`config.mk`:
```
export PLATFORM = asap7
export DESIGN_NAME = nec_prefetch_queue_flat
export DESIGN_NICKNAME = d
export VERILOG_FILES = /design/src/rtl/nec_prefetch_queue_pkg.sv /design/src/rtl/nec_prefetch_queue_if.sv /design/src/rtl/nec_prefetch_queue.sv /design/src/flat_wrapper.sv
export SDC_FILE = /design/constraint.sdc
export NUM_CORES = 1
export LEC_CHECK = 0
export BUFFER_PORTS_ARGS = -buffer_cell BUFx3_ASAP7_75t_R
export CAP_MARGIN = 20
export CORE_MARGIN = 1.5
export CORE_UTILIZATION = 35
export CORNER = BC
export CTS_BUF_LIST = BUFx16f_ASAP7_75t_R
export DETAILED_ROUTE_END_ITERATION = 8
export PLACE_DENSITY_LB_ADDON = 0.1
export REMOVE_ABC_BUFFERS = 1
export SYNTH_ARGS = -nofsm -noshare
export SYNTH_HDL_FRONTEND = slang
export SYNTH_SLANG_ARGS = --single-unit
```
`constraint.sdc`:
```
# times in ps, capacitances in fF
create_clock -name clk -period 460 [get_ports clk]
set_input_delay 115 -clock clk [delete_from_list [all_inputs] [get_ports clk]]
set_output_delay 115 -clock clk [all_outputs]
set_load 1 [all_outputs]
```
`src/rtl/nec_prefetch_queue_pkg.sv`:
```
// Shared types and constants for the instruction prefetch queue and the decoder.
package nec_prefetch_queue_pkg;

  localparam int unsigned IPQ_DEPTH = 8;

  typedef enum logic [0:0] {
    IDLE = 1'b0,
    REQ  = 1'b1
  } prefetch_state_e;

endpackage

```
`src/rtl/nec_prefetch_queue_if.sv`:
```
// Code-fetch bus between the prefetch queue (master) and the bus unit (slave).
interface nec_prefetch_queue_if;
  logic        bus_req;
  logic [19:0] bus_addr;
  logic        bus_odd;
  logic        bus_ack;
  logic [15:0] bus_rdata;

  modport master (
    output bus_req,
    output bus_addr,
    output bus_odd,
    input  bus_ack,
    input  bus_rdata
  );

  modport slave (
    input  bus_req,
    input  bus_addr,
    input  bus_odd,
    output bus_ack,
    output bus_rdata
  );
endinterface

```
`src/rtl/nec_prefetch_queue.sv`:
```
// Instruction prefetch queue producer: fetches code bytes at PS:fetch_ptr into
// an 8-byte ring the decoder indexes with its own pc[2:0].
module nec_prefetch_queue
  import nec_prefetch_queue_pkg::*;
#(
  parameter int unsigned DEPTH         = IPQ_DEPTH,
  parameter int unsigned EVEN_FREE_MIN = 2
) (
  input  logic                 clk,
  input  logic                 reset_n,
  input  logic                 ce_1,
  input  logic                 ce_2,
  input  logic [15:0]          ps,
  input  logic                 set_pc,
  input  logic [15:0]          new_pc,
  input  logic [15:0]          dec_pc,
  input  logic                 prefetch_en,
  output logic [7:0]           ipq [DEPTH],
  output logic [3:0]           ipq_len,
  nec_prefetch_queue_if.master bus
);

  prefetch_state_e state_q, state_d;
  logic [15:0] fetch_ptr_q, fetch_ptr_d;
  logic        primed_q, primed_d;
  logic        discard_q, discard_d;
  logic        bus_req_q, bus_req_d;
  logic [19:0] bus_addr_q, bus_addr_d;
  logic        bus_odd_q, bus_odd_d;
  logic [7:0]  ipq_q [DEPTH];
  logic [7:0]  ipq_d [DEPTH];

  logic        ce;
  logic [3:0]  free;
  logic [19:0] phys_addr;
  logic [2:0]  wp, wp1;
  logic        can_issue;

  assign ce        = ce_1 | ce_2;
  assign ipq_len   = primed_q ? 4'(fetch_ptr_q - dec_pc) : 4'd0;
  assign free      = 4'(DEPTH) - ipq_len;
  assign phys_addr = ({ps, 4'h0} + {4'h0, fetch_ptr_q}) & 20'hFFFFE;
  assign wp        = fetch_ptr_q[2:0];
  assign wp1       = wp + 3'd1;
  assign can_issue = primed_q && prefetch_en && !set_pc &&
                     (fetch_ptr_q[0] ? (free >= 4'd1) : (free >= 4'(EVEN_FREE_MIN)));

  assign ipq          = ipq_q;
  assign bus.bus_req  = bus_req_q;
  assign bus.bus_addr = bus_addr_q;
  assign bus.bus_odd  = bus_odd_q;

  // Next-state: request issue, response capture and set_pc retargeting.
  always_comb begin
    state_d     = state_q;
    fetch_ptr_d = fetch_ptr_q;
    primed_d    = primed_q;
    discard_d   = discard_q;
    bus_req_d   = bus_req_q;
    bus_addr_d  = bus_addr_q;
    bus_odd_d   = bus_odd_q;
    ipq_d       = ipq_q;
    if (ce) begin
      case (state_q)
        IDLE: begin
          if (can_issue) begin
            state_d    = REQ;
            bus_req_d  = 1'b1;
            bus_addr_d = phys_addr;
            bus_odd_d  = fetch_ptr_q[0];
          end
        end
        REQ: begin
          if (bus.bus_ack) begin
            state_d   = IDLE;
            bus_req_d = 1'b0;
            discard_d = 1'b0;
            // A set_pc coinciding with the ack drops the data outright.
            if (!discard_q && !set_pc) begin
              if (bus_odd_q) begin
                ipq_d[wp]   = bus.bus_rdata[15:8];
                fetch_ptr_d = fetch_ptr_q + 16'd1;
              end else begin
                ipq_d[wp]   = bus.bus_rdata[7:0];
                ipq_d[wp1]  = bus.bus_rdata[15:8];
                fetch_ptr_d = fetch_ptr_q + 16'd2;
              end
            end
          end
        end
        default: state_d = IDLE;
      endcase
      if (set_pc) begin
        fetch_ptr_d = new_pc;
        primed_d    = 1'b1;
        if (state_q == REQ && !bus.bus_ack) discard_d = 1'b1;
      end
    end
  end

  // State register with asynchronous active-low reset.
  always_ff @(posedge clk or negedge reset_n) begin
    if (!reset_n) begin
      state_q     <= IDLE;
      fetch_ptr_q <= '0;
      primed_q    <= 1'b0;
      discard_q   <= 1'b0;
      bus_req_q   <= 1'b0;
      bus_addr_q  <= '0;
      bus_odd_q   <= 1'b0;
      for (int unsigned i = 0; i < DEPTH; i++) ipq_q[i] <= '0;
    end else begin
      state_q     <= state_d;
      fetch_ptr_q <= fetch_ptr_d;
      primed_q    <= primed_d;
      discard_q   <= discard_d;
      bus_req_q   <= bus_req_d;
      bus_addr_q  <= bus_addr_d;
      bus_odd_q   <= bus_odd_d;
      ipq_q       <= ipq_d;
    end
  end

endmodule

```
`src/flat_wrapper.sv`:
```
// flat-port wrapper written by rule: the top's interface ports become plain ports
module nec_prefetch_queue_flat import nec_prefetch_queue_pkg::*;
#(
  parameter int unsigned DEPTH         = IPQ_DEPTH,
  parameter int unsigned EVEN_FREE_MIN = 2
)
  (clk, reset_n, ce_1, ce_2, ps, set_pc, new_pc, dec_pc, prefetch_en, ipq, ipq_len, bus_bus_req, bus_bus_addr, bus_bus_odd, bus_bus_ack, bus_bus_rdata);
  nec_prefetch_queue_if bus_i ();
  input  logic clk;
  input  logic reset_n;
  input  logic ce_1;
  input  logic ce_2;
  input  logic [15:0] ps;
  input  logic set_pc;
  input  logic [15:0] new_pc;
  input  logic [15:0] dec_pc;
  input  logic prefetch_en;
  output logic [7:0] ipq[DEPTH];
  output logic [3:0] ipq_len;
  output wire logic [$bits(bus_i.bus_req)-1:0] bus_bus_req;
  output wire logic [$bits(bus_i.bus_addr)-1:0] bus_bus_addr;
  output wire logic [$bits(bus_i.bus_odd)-1:0] bus_bus_odd;
  input wire logic [$bits(bus_i.bus_ack)-1:0] bus_bus_ack;
  input wire logic [$bits(bus_i.bus_rdata)-1:0] bus_bus_rdata;
  assign bus_bus_req = bus_i.bus_req;
  assign bus_bus_addr = bus_i.bus_addr;
  assign bus_bus_odd = bus_i.bus_odd;
  assign bus_i.bus_ack = bus_bus_ack;
  assign bus_i.bus_rdata = bus_bus_rdata;
  nec_prefetch_queue #(.DEPTH(DEPTH), .EVEN_FREE_MIN(EVEN_FREE_MIN)) u_core (.clk(clk), .reset_n(reset_n), .ce_1(ce_1), .ce_2(ce_2), .ps(ps), .set_pc(set_pc), .new_pc(new_pc), .dec_pc(dec_pc), .prefetch_en(prefetch_en), .ipq(ipq), .ipq_len(ipq_len), .bus(bus_i));
endmodule
```
Word-level counts from Yosys, hierarchy flattened:

Cells that the tools add are included.

* register bits after elaboration: 104
* input port bits: 71

* reductions and logical operators: 18
* add/sub/neg operators: 6
* equality and inequality tests: 2
* mux-type cells: 25
* order comparisons: 6
* bitwise gates (word level): 4

Operator list (number)
* bitwise mux 64 bit: 3
* 2-to-1 mux 16 bit: 5
* 2-to-1 mux 64 bit: 1
* demux 8 bit (select 3 bit): 2
* adder 20 x 16 -> 20 bit: 1
* adder 16 x 1 -> 16 bit (second input constant): 1
* adder 16 x 2 -> 16 bit (second input constant): 1
* 2-to-1 mux 8 bit: 2
* 2-to-1 mux 1 bit: 9
* >= comparator 4 bit (second input constant): 2
* less-than comparator 4 x 1 -> 1 bit (second input constant): 2
* inverter 3 -> 4 bit: 2
* AND reduction 4 bit: 2
* logical AND 1 bit: 7
* AND reduction 3 bit: 2
* nonzero test 2 bit: 3
* >= comparator 4 x 1 -> 1 bit (second input constant): 1
* >= comparator 4 x 2 -> 1 bit (second input constant): 1
* 2-to-1 mux 4 bit: 1
* case mux 1 bit (2 select lines): 2
* subtractor 4 bit: 1
* subtractor 4 bit (first input constant): 1
* adder 3 x 1 -> 3 bit (second input constant): 1
* zero test 1 bit: 3
* 5 further kinds: 5

Logic depth before layout (Yosys ltp):

Gate-level depths: netlist of run 1.

* word-level depth: 8
* gate-level depth with buffers: 11
* gate-level depth less buffers: 11

Worst setup path after synthesis of run 1:

Ideal clock, no wire load.

* path type: input to register
* from: input port ps[0]
* to: register u_core.bus_addr_q[13] (netlist: u_core.bus.bus_addr[13])
* cell stages on the path: 10
* slack: 144.5 ps
* path buffers: 0
* library setup time: 14.7 ps
* data required time: 445.3 ps
* data arrival time: 300.9 ps
* cells stage by stage: AND2x2 > FAx1 > INVx1 > FAx1 > MAJx2 > MAJx2 > AOI21x1 > AO32x1 > XNOR2x2 > AO21x2

* longest elaborated chain between the ends: 1

Ends and longest elaborated chain
* start: declaration: RTL line flat_wrapper.sv:13 `input logic [15:0] ps;`
* adder 20 x 16 -> 20 bit: RTL line nec_prefetch_queue.sv:42 `assign phys_addr = ({ps, 4'h0} + {4'h0, fetch_ptr_q}) & 20'hFFFFE;`
* end signal: assignment: RTL line nec_prefetch_queue.sv:118 `bus_addr_q <= bus_addr_d;`
* end: declaration: RTL line nec_prefetch_queue.sv:28 `logic [19:0] bus_addr_q, bus_addr_d;`

Every way passes these cells.
A chain may end at the register's enable or synchronous reset.

Worst setup path in the final report of run 1:

* from: register u_core.fetch_ptr_q[1]
* to: output port ipq_len[3]

* longest elaborated chain between the ends: 2

Ends and longest elaborated chain
* start: declaration: RTL line nec_prefetch_queue.sv:24 `logic [15:0] fetch_ptr_q, fetch_ptr_d;`
* start signal: assignment: RTL line nec_prefetch_queue.sv:114 `fetch_ptr_q <= fetch_ptr_d;`
* subtractor 4 bit: RTL line nec_prefetch_queue.sv:40 `assign ipq_len = primed_q ? 4'(fetch_ptr_q - dec_pc) : 4'd0;`
* 2-to-1 mux 4 bit: RTL line nec_prefetch_queue.sv:40
* end: declaration: RTL line flat_wrapper.sv:19 `output logic [3:0] ipq_len;`

Every way passes these cells.

==> flow_summary_export.csv, run 1 <==
group,metric,value,unit
critical_path,crit_slowest_cell,"DFFASRHQNx1",
detailed_routing,remaining_drc_errors,0,
floorplanning,fp.dieArea,426,µm²
clock_tree,clkTransAtPathRegs,12,ps
timing,post-route-period-util,0.761,
floorplanning,core.rowCount,64,
critical_path,cp-start-kind,"register",
power_and_ir_drop,power.leakage,0.0710,µW
power_and_ir_drop,powerDensity,16000,nW/µm²
logic_synthesis,netlist_area,109,µm²
detailed_routing,route.vias.total,8605,
finish,fin_cells,1181,
floorplanning,core,304,µm²
critical_path,r2r_end,"u_core.bus.bus_addr[9]",
critical_path,max_stage_delay,84,ps
clock_tree,cts_max_path_buffers,2,
logic_synthesis,synth_top_area_share,0.362,
floorplanning,die_h,20.6,µm
logic_synthesis,synth-seq-cells,104,
critical_path,cp.depth,5,
global_route,grt_pass1_wl,4.29,mm
timing,finalHoldViolations,0,
global_route,track_usage,0.0792,
clock_tree,cts_hold_buf,0,
critical_path,crit_family,"flip-flops",
clock_tree,htree_levels,3,
placement,port_buffers,147,
timing,setup_tns,0,ps
finish,antennaDiodeCount,0,
critical_path,r2r_cells,8,
floorplanning,io-pin-count,161,
critical_path,cp_data_arrival_time,235,ps
critical_path,crit_end,"ipq_len[3]",
power_and_ir_drop,power.total,2060,µW
critical_path,worstSetupStartpoint,"u_core.fetch_ptr_q[1]",
hold_path,min_path_type,"reg -> reg",
clock_tree,cts_buffers,9,
detailed_routing,drt_iter0_markers,187,
floorplanning,die_x,20.6,µm
finish,nFillCells,1690,
timing,post-route-min-period,350,ps
timing,tightestPinTransition,189,ps
global_route,grt_pass1_vias,7482,
logic_synthesis,synthCells,852,
critical_path,path_buf_inv,1,
placement,routabilityCongestion,0.551,
placement,place_inst,1165,
finish,final_cell_mix,"BUFx3 (153), AO21x1 (147), INVx1 (120)",
logic_synthesis,synth.avg_cell_area,0.128,µm²
clock_tree,post_cts_resized,0,
finish,final_nets,1121,
finish,regArea,39.4,µm²
timing,final_max_slew_viol_count,0,
clock_tree,cts-root-buf,"BUFx16f",
detailed_routing,via_per_inst,7.29,
run,cap_violations,0,
detailed_routing,dr.pass1.iters,4,
critical_path,crit_type,"reg -> out",
outcome,outcome,"complete, no violations",
finish,syn_to_final_growth,18.2,%
logic_synthesis,yosysUniqueCellTypes,44,
finish,drive_gt1_frac,0.280,
critical_path,r2r_slack,128,ps
critical_path,crit_chain,"OA211x2 -> OA22x2 -> XNOR2x2 -> AND2x2 -> BUFx3",
finish,multi_input_area,58.5,µm²
logic_synthesis,synth_top_area_cell,"DFFASRHQNx1",
logic_synthesis,ys.flop_type,"DFFASRHQNx1",
timing,clock.fmax,2.86,GHz
clock_tree,tritoncts,"built",
logic_synthesis,synth_async_sr_flop_share,1.00,
critical_path,crit_fanout,17,
critical_path,r2r-start,"u_core.fetch_ptr_q[1]",
global_route,grt_start_max_net_pins,73,
power_and_ir_drop,ir_worst_vdd,5.00,mV
critical_path,cp.required,345,ps
timing,setup_viol,0,
detailed_routing,wl,2.86,mm
placement,place_hpwl,1.99,mm
timing,grt_setup_unrepaired,"no",
clock_tree,clock_sinks,104,
logic_synthesis,yosysSeqAreaShare,0.362,
detailed_routing,wire_per_inst,2.42,µm
logic_synthesis,ys_warn_count,1,
floorplanning,initial_utilization,0.358,
detailed_routing,antenna_left,0,
finish,mostFrequentLayoutCell,"BUFx3",
global_route,grt-ovfl-total,0,
critical_path,end_kind,"primary output",
timing,fin_skew,4.21,ps
clock_tree,clock_latency,40,ps
logic_synthesis,yosys-top-cells-area,"DFFASRHQNx1 (36%), AO21x1 (12%), AO22x1 (5.9%)",
clock_tree,postCtsSetupBuffers,0,
timing,relSlewSlack,0.410,
==> Yosys cell counts (3+ instances only) <==
| master | number |
|---|---|
| AO221x1 | 28 |
| OA211x2 | 5 |
| AND3x1 | 53 |
| OR2x2 | 14 |
| BUFx2 | 60 |
| BUFx6f | 3 |
| OR5x1 | 4 |
| AO21x2 | 9 |
| AO32x1 | 9 |
| DFFASRHQNx1 | 104 |
| AOI22x1 | 4 |
| NAND2x1 | 24 |
| MAJx2 | 8 |
| INVx1 | 121 |
| OR3x1 | 9 |
| AND4x1 | 17 |
| NOR2x1 | 45 |
| OAI21x1 | 4 |
| XNOR2x2 | 19 |
| AND2x2 | 29 |
| XOR2x2 | 6 |
| AO22x1 | 49 |
| BUFx3 | 9 |
| OA21x2 | 22 |
| AO21x1 | 147 |
| AOI21x1 | 25 |
==> per-stage QoR <==
stage               instance area [µm²]  setup slack [ps]  utilization  hold slack [ps]
floorplan                           108             -68.0            -             37.2
finish                              129               110        0.424             39.2
global placement                    125              95.1        0.411             39.1
global route                        129               101        0.424             40.2
CTS                                 129               107        0.424             39.3
detailed placement                  125              96.0        0.411             38.5
==> where the power goes <==
part,switching (µW),internal [µW]
Clock,147,186
Combinational,512,591
Sequential,113,511
==> registers in the layout, indices dropped and copies added, names as in the netlist <==
signal,cells
u_core.primed_q,1
u_core.bus.bus_addr,19
u_core.bus.bus_req,1
u_core.state_q,1
u_core.fetch_ptr_q,16
u_core.ipq,64
u_core.discard_q,1
u_core.bus.bus_odd,1
==> layer usage <==
layer | wire length [µm] | share of wire | GRT usage | vias to the layer above
M2 | 1160 | 0.41 | 0.193 | 4785
M3 | 1330 | 0.47 | 0.148 | 489
M5 | 92 | 0.032 | 0.0201 | 0
M1 | - | - | - | 3233
M6 | 0 | 0 | 0 | 0
M7 | 0 | 0 | 0 | -
M4 | 272 | 0.095 | 0.0265 | 98
==> worst min path at each step <==
stage / start / to / slack, ps / cells after the start
6_report: u_core.ipq[8] / u_core.ipq[8] / 39 / 1
5_1_grt: u_core.ipq[8] / u_core.ipq[8] / 40 / 1
4_1_cts: u_core.bus.bus_req / u_core.bus.bus_req / 39 / 1
3_5_place_dp: u_core.bus.bus_req / u_core.bus.bus_req / 39 / 1
3_3_place_gp: u_core.bus.bus_req / u_core.bus.bus_req / 39 / 1
2_1_floorplan: u_core.bus.bus_req / u_core.bus.bus_req / 37 / 1
==> layout make-up <==
class / count / area share
clock inverter: 7 / 0.00600
timing repair buffer: 154 / 0.105
tie: 105 / 0.0356
clock buffer: 9 / 0.0224
tap: 128 / 0.0290
multi-input combinational: 552 / 0.454
sequential: 104 / 0.306
inverter: 122 / 0.0416
==> cells by family (layout without fill, tap and decap cells) <==
logic type,after synthesis,count (layout),share of synthesized area
AND/OR/NAND/NOR,202,202,0.169
adder cells (fa/ha/maj),10,10,0.0134
buffers and inverters,194,292,0.100
AO/OA/AOI/OAI,314,314,0.316
other,2,105,0.000803
flip-flops,104,104,0.362
XOR/XNOR,26,26,0.0384
No activity file was read; power rests on OpenSTA's default activity.
==> run 2, diff against run 1 <==
==> constraint.sdc (replaced) <==
# times in ps, capacitances in fF
create_clock -name clk -period 355 [get_ports clk]
set_input_delay 88.75 -clock clk [delete_from_list [all_inputs] [get_ports clk]]
set_output_delay 88.75 -clock clk [all_outputs]
set_load 1 [all_outputs]
==> flow_summary_export.csv, run 2 (same netlist as run 1, synthesis figures left out) <==
group,metric,value,unit
critical_path,crit_fanout,7,
power_and_ir_drop,powerDensity,20700,nW/µm²
detailed_routing,wire_per_inst,2.39,µm
detailed_routing,wl,2.85,mm
placement,dpl_cell_area,126,µm²
timing,grt_setup_unrepaired,"no",
floorplanning,fp.dieArea,426,µm²
global_route,grt_pass1_vias,7491,
floorplanning,die_h,20.6,µm
detailed_routing,antenna_left,0,
critical_path,crit_type,"reg -> out",
placement,place_inst,1177,
timing,clock.fmax,3.41,GHz
timing,post-route-period-util,0.827,
finish,finish.instance_area,130,µm²
finish,final_nets,1133,
floorplanning,io-pin-count,161,
timing,finalHoldViolations,0,
outcome,outcome,"complete, no violations",
finish,antennaDiodeCount,0,
clock_tree,postCtsSetupBuffers,0,
floorplanning,core,304,µm²
clock_tree,cts_hold_buf,0,
timing,fin_hold_ws,38.7,ps
clock_tree,post_cts_resized,0,
global_route,track_usage,0.0790,
global_route,grt_start_max_net_pins,73,
timing,final_max_slew_viol_count,0,
clock_tree,clkTransAtPathRegs,13,ps
clock_tree,clock_latency,40,ps
finish,largest_register_ffs,64,
floorplanning,initial_utilization,0.358,
placement,port_buffers,147,
detailed_routing,dr.pass1.iters,4,
clock_tree,cts_buffers,9,
finish,final_cell_mix,"BUFx3 (164), AO21x1 (147), INVx1 (120)",
clock_tree,clock_sinks,104,
critical_path,end_kind,"primary output",
clock_tree,htree_levels,3,
detailed_routing,drt_iter0_markers,236,
detailed_routing,remaining_drc_errors,0,
finish,syn_to_final_growth,18.9,%
clock_tree,cts_max_path_buffers,2,
global_route,grt-ovfl-total,0,
global_route,grt_pass1_wl,4.30,mm
timing,setup_viol,0,
hold_path,min_path_type,"reg -> reg",
finish,mostFrequentLayoutCell,"BUFx3",
timing,tightestPinTransition,173,ps
floorplanning,core.rowCount,64,
timing,post-route-min-period,294,ps
clock_tree,tritoncts,"built",
clock_tree,cts-root-buf,"BUFx16f",
floorplanning,die_x,20.6,µm
placement,place_hpwl,2.02,mm
power_and_ir_drop,ir_worst_vdd,5.73,mV
detailed_routing,via_per_inst,7.24,
run,cap_violations,0,
power_and_ir_drop,power.leakage,0.0721,µW
timing,fin_skew,3.76,ps
timing,relSlewSlack,0.461,
critical_path,cp_data_arrival_time,205,ps
critical_path,cp.required,266,ps
power_and_ir_drop,power.total,2680,µW
detailed_routing,route.vias.total,8635,
placement,routabilityCongestion,0.542,
finish,fin_cells,1192,
critical_path,cp-start-kind,"register",
finish,drive_gt1_frac,0.288,
run 2: changes by cell type in the layout (fill, tap and decap cells not counted), sizes merged:
cell     before  now
BUF         163  175
CKINVDC       1    0
run 2: layer usage:
layer	wire [µm]	track usage	vias to the layer above
M5	100	0.0210	0
M6	0	0	0
M7	0	0	-
M2	1160	0.188	4835
M4	247	0.0265	95
M3	1350	0.151	449
M1	-	-	3256
run 2: where the power goes:
group / leakage (µW) / switching (µW) / internal [µW]
clock network: 0.00326 / 184 / 239
logic: 0.0566 / 680 / 782
registers: 0.0123 / 131 / 662
total: 0.0721 / 996 / 1680
run 2: final cells by class:
cell class                 instances  area [µm²]
inverter                         122        5.37
clock inverter                     6       0.467
clock buffer                       9        2.89
timing repair buffer             166        14.6
tap                              128        3.73
tie                              105        4.59
sequential                       104        39.4
multi-input combinational        552        58.5
fill                            1648         175
run 2: worst max-delay path, stage by stage (launching register included):
cell and delay, ps:
DFFASRHQNx1 61, OA211x2 30, OA22x2 20, XNOR2x2 26, AND2x2 14, BUFx3 12
run 2: final timing paths:
| check | startpoint | to | slack (ps) | depth (start not counted) |
|---|---|---|---|---|
| max | u_core.fetch_ptr_q[1] | ipq_len[3] | 61 | 5 |
| min reg2reg | u_core.bus.bus_req | u_core.bus.bus_req | 39 | 1 |
| max reg2reg | u_core.fetch_ptr_q[1] | u_core.bus.bus_addr[10] | 65 | 7 |
| min | u_core.bus.bus_req | u_core.bus.bus_req | 39 | 1 |
| max in group asynchronous | reset_n | u_core.ipq[43] | 200 | 2 |
| min in group asynchronous | reset_n | u_core.bus.bus_addr[7] | 61 | 1 |
run 2: through the flow:
stage | setup TNS [ps] | utilization | setup WS, ps
after floorplan | -6437 | - | -173
after global placement | 0 | 0.415 | 31.8
after detailed placement | 0 | 0.415 | 30.9
after CTS | 0 | 0.426 | 58.8
after global routing | 0 | 0.426 | 56.0
final | 0 | 0.426 | 61.4
==> run 3, diff against run 2 <==
==> constraint.sdc (replaced) <==
# times in ps, capacitances in fF
create_clock -name clk -period 270 [get_ports clk]
set_input_delay 67.5 -clock clk [delete_from_list [all_inputs] [get_ports clk]]
set_output_delay 67.5 -clock clk [all_outputs]
set_load 1 [all_outputs]
==> flow_summary_export.csv, run 3 (same netlist as run 1, synthesis figures left out) <==
group,metric,value,unit
outcome,outcome,"complete, no violations",
floorplanning,io-pin-count,161,
critical_path,crit_fanout,6,
floorplanning,fp.dieArea,426,µm²
critical_path,r2r_cells,9,
placement,preCtsSetupSlack,-18.6,ps
timing,setup_viol,0,
floorplanning,die_h,20.6,µm
timing,post-route-period-util,0.978,
timing,final_max_slew_viol_count,0,
global_route,track_usage,0.0781,
detailed_routing,drt_iter0_markers,249,
clock_tree,clkTransAtPathRegs,13,ps
global_route,grt_start_max_net_pins,73,
detailed_routing,wl_m4,225,µm
floorplanning,core.rowCount,64,
timing,relSlewSlack,0.597,
critical_path,max_stage_delay,54,ps
detailed_routing,remaining_drc_errors,0,
power_and_ir_drop,power.total,3590,µW
run,cap_violations,0,
clock_tree,cts_max_path_buffers,2,
detailed_routing,m3_length,1.33,mm
timing,tightestPinTransition,129,ps
finish,final_nets,1167,
placement,port_buffers,147,
critical_path,crit_chain,"OA211x2 -> OA22x2 -> XNOR2x2 -> AND2x2 -> BUFx3",
floorplanning,initial_utilization,0.358,
clock_tree,tritoncts,"built",
detailed_routing,via_per_inst,7.16,
finish,mostFrequentLayoutCell,"BUFx3",
placement,routabilityCongestion,0.537,
floorplanning,core,304,µm²
clock_tree,clock_latency,40,ps
critical_path,cp_data_arrival_time,196,ps
clock_tree,clock_sinks,104,
critical_path,crit_family,"compound AO/OA/AOI/OAI gates",
critical_path,path_buf_inv,1,
clock_tree,cts_buffers,9,
timing,post-route-min-period,264,ps
detailed_routing,route.vias.total,8765,
hold_path,min_path_type,"in -> async",
finish,syn_to_final_growth,22.2,%
timing,finalHoldViolations,0,
floorplanning,die_x,20.6,µm
finish,nFillCells,1692,
finish,antennaDiodeCount,0,
global_route,grt_pass1_vias,7615,
critical_path,r2r_end,"u_core.bus.bus_addr[18]",
clock_tree,htree_levels,3,
clock_tree,cts-root-buf,"BUFx16f",
placement,place_hpwl,2.03,mm
global_route,grt_pass1_wl,4.25,mm
timing,fin_ws,6.02,ps
detailed_routing,antenna_left,0,
power_and_ir_drop,ir_worst_vdd,6.97,mV
finish,final_cell_mix,"BUFx3 (184), AO21x1 (147), INVx1 (119)",
critical_path,crit_type,"reg -> out",
global_route,grt-ovfl-total,0,
timing,grt_setup_unrepaired,"yes",
power_and_ir_drop,powerDensity,26900,nW/µm²
finish,drive_gt1_frac,0.310,
critical_path,crit_slowest_cell,"DFFASRHQNx1",
detailed_routing,wl,2.86,mm
critical_path,r2r_slack,7,ps
power_and_ir_drop,power.leakage,0.0760,µW
detailed_routing,wire_per_inst,2.34,µm
clock_tree,cts_hold_buf,0,
critical_path,end_kind,"primary output",
critical_path,cp-start-kind,"register",
critical_path,cp.required,203,ps
detailed_routing,wl_m2,1.21,mm
timing,clock.fmax,3.79,GHz
critical_path,r2r-start,"u_core.fetch_ptr_q[1]",
finish,largest_register_ffs,64,
timing,fin_skew,4.10,ps
detailed_routing,dr.pass1.iters,4,
==> run 3: how the worst max path moves through the flow <==
stage / start / end / slack [ps] / cells after the start
floorplan: u_core.bus.bus_odd / u_core.fetch_ptr_q[15] / -258 / 7
global placement: dec_pc[0] / u_core.bus.bus_addr[4] / -18 / 9
detailed placement: dec_pc[0] / u_core.bus.bus_addr[4] / -19 / 9
CTS: u_core.fetch_ptr_q[1] / u_core.bus.bus_addr[7] / 0.2 / 9
global route: u_core.fetch_ptr_q[1] / ipq_len[3] / -1 / 5
finish: u_core.fetch_ptr_q[1] / ipq_len[3] / 6 / 5
==> run 3: area by class of cell <==
type | count | area (µm²) | area share
Multi-Input combinational cell | 552 | 58.5 | 0.440
Sequential cell | 104 | 39.4 | 0.296
Timing Repair Buffer | 200 | 18.3 | 0.137
Inverter | 122 | 5.38 | 0.0404
Tie cell | 105 | 4.59 | 0.0345
Tap cell | 128 | 3.73 | 0.0280
Clock buffer | 9 | 2.89 | 0.0217
Clock inverter | 5 | 0.321 | 0.00241
==> run 3: per-stage QoR <==
stage	TNS (ps)	cell area [µm²]	utilization	hold slack, ps	std cells
after floorplan	-13751	108	-	37.2	883
after global placement	-233	129	0.426	39.0	1207
after detailed placement	-254	129	0.426	38.8	1207
after CTS	0	133	0.436	37.4	1220
after global routing	-1.19	133	0.438	40.1	1225
final	0	133	0.438	33.4	1225
==> run 3: routing by layer <==
metal	GRT usage	part of all wire
M4	0.0217	0.079
M2	0.192	0.42
M3	0.146	0.46
M7	0	0
M6	0	0
M5	0.0223	0.035
==> run 3: where the power goes <==
| group | switching [µW] | internal (µW) |
|---|---|---|
| logic | 922 | 1090 |
| registers | 164 | 870 |
| clock network | 230 | 310 |
| total | 1320 | 2270 |
==> run 3: what timing repair did <==
action | CTS | global route
pin swaps | 3 | 7
setup buffers | 0 | 4
resized for setup | 1 | 2
setup endpoints to repair | 1 | 17
cloned | 0 | 1
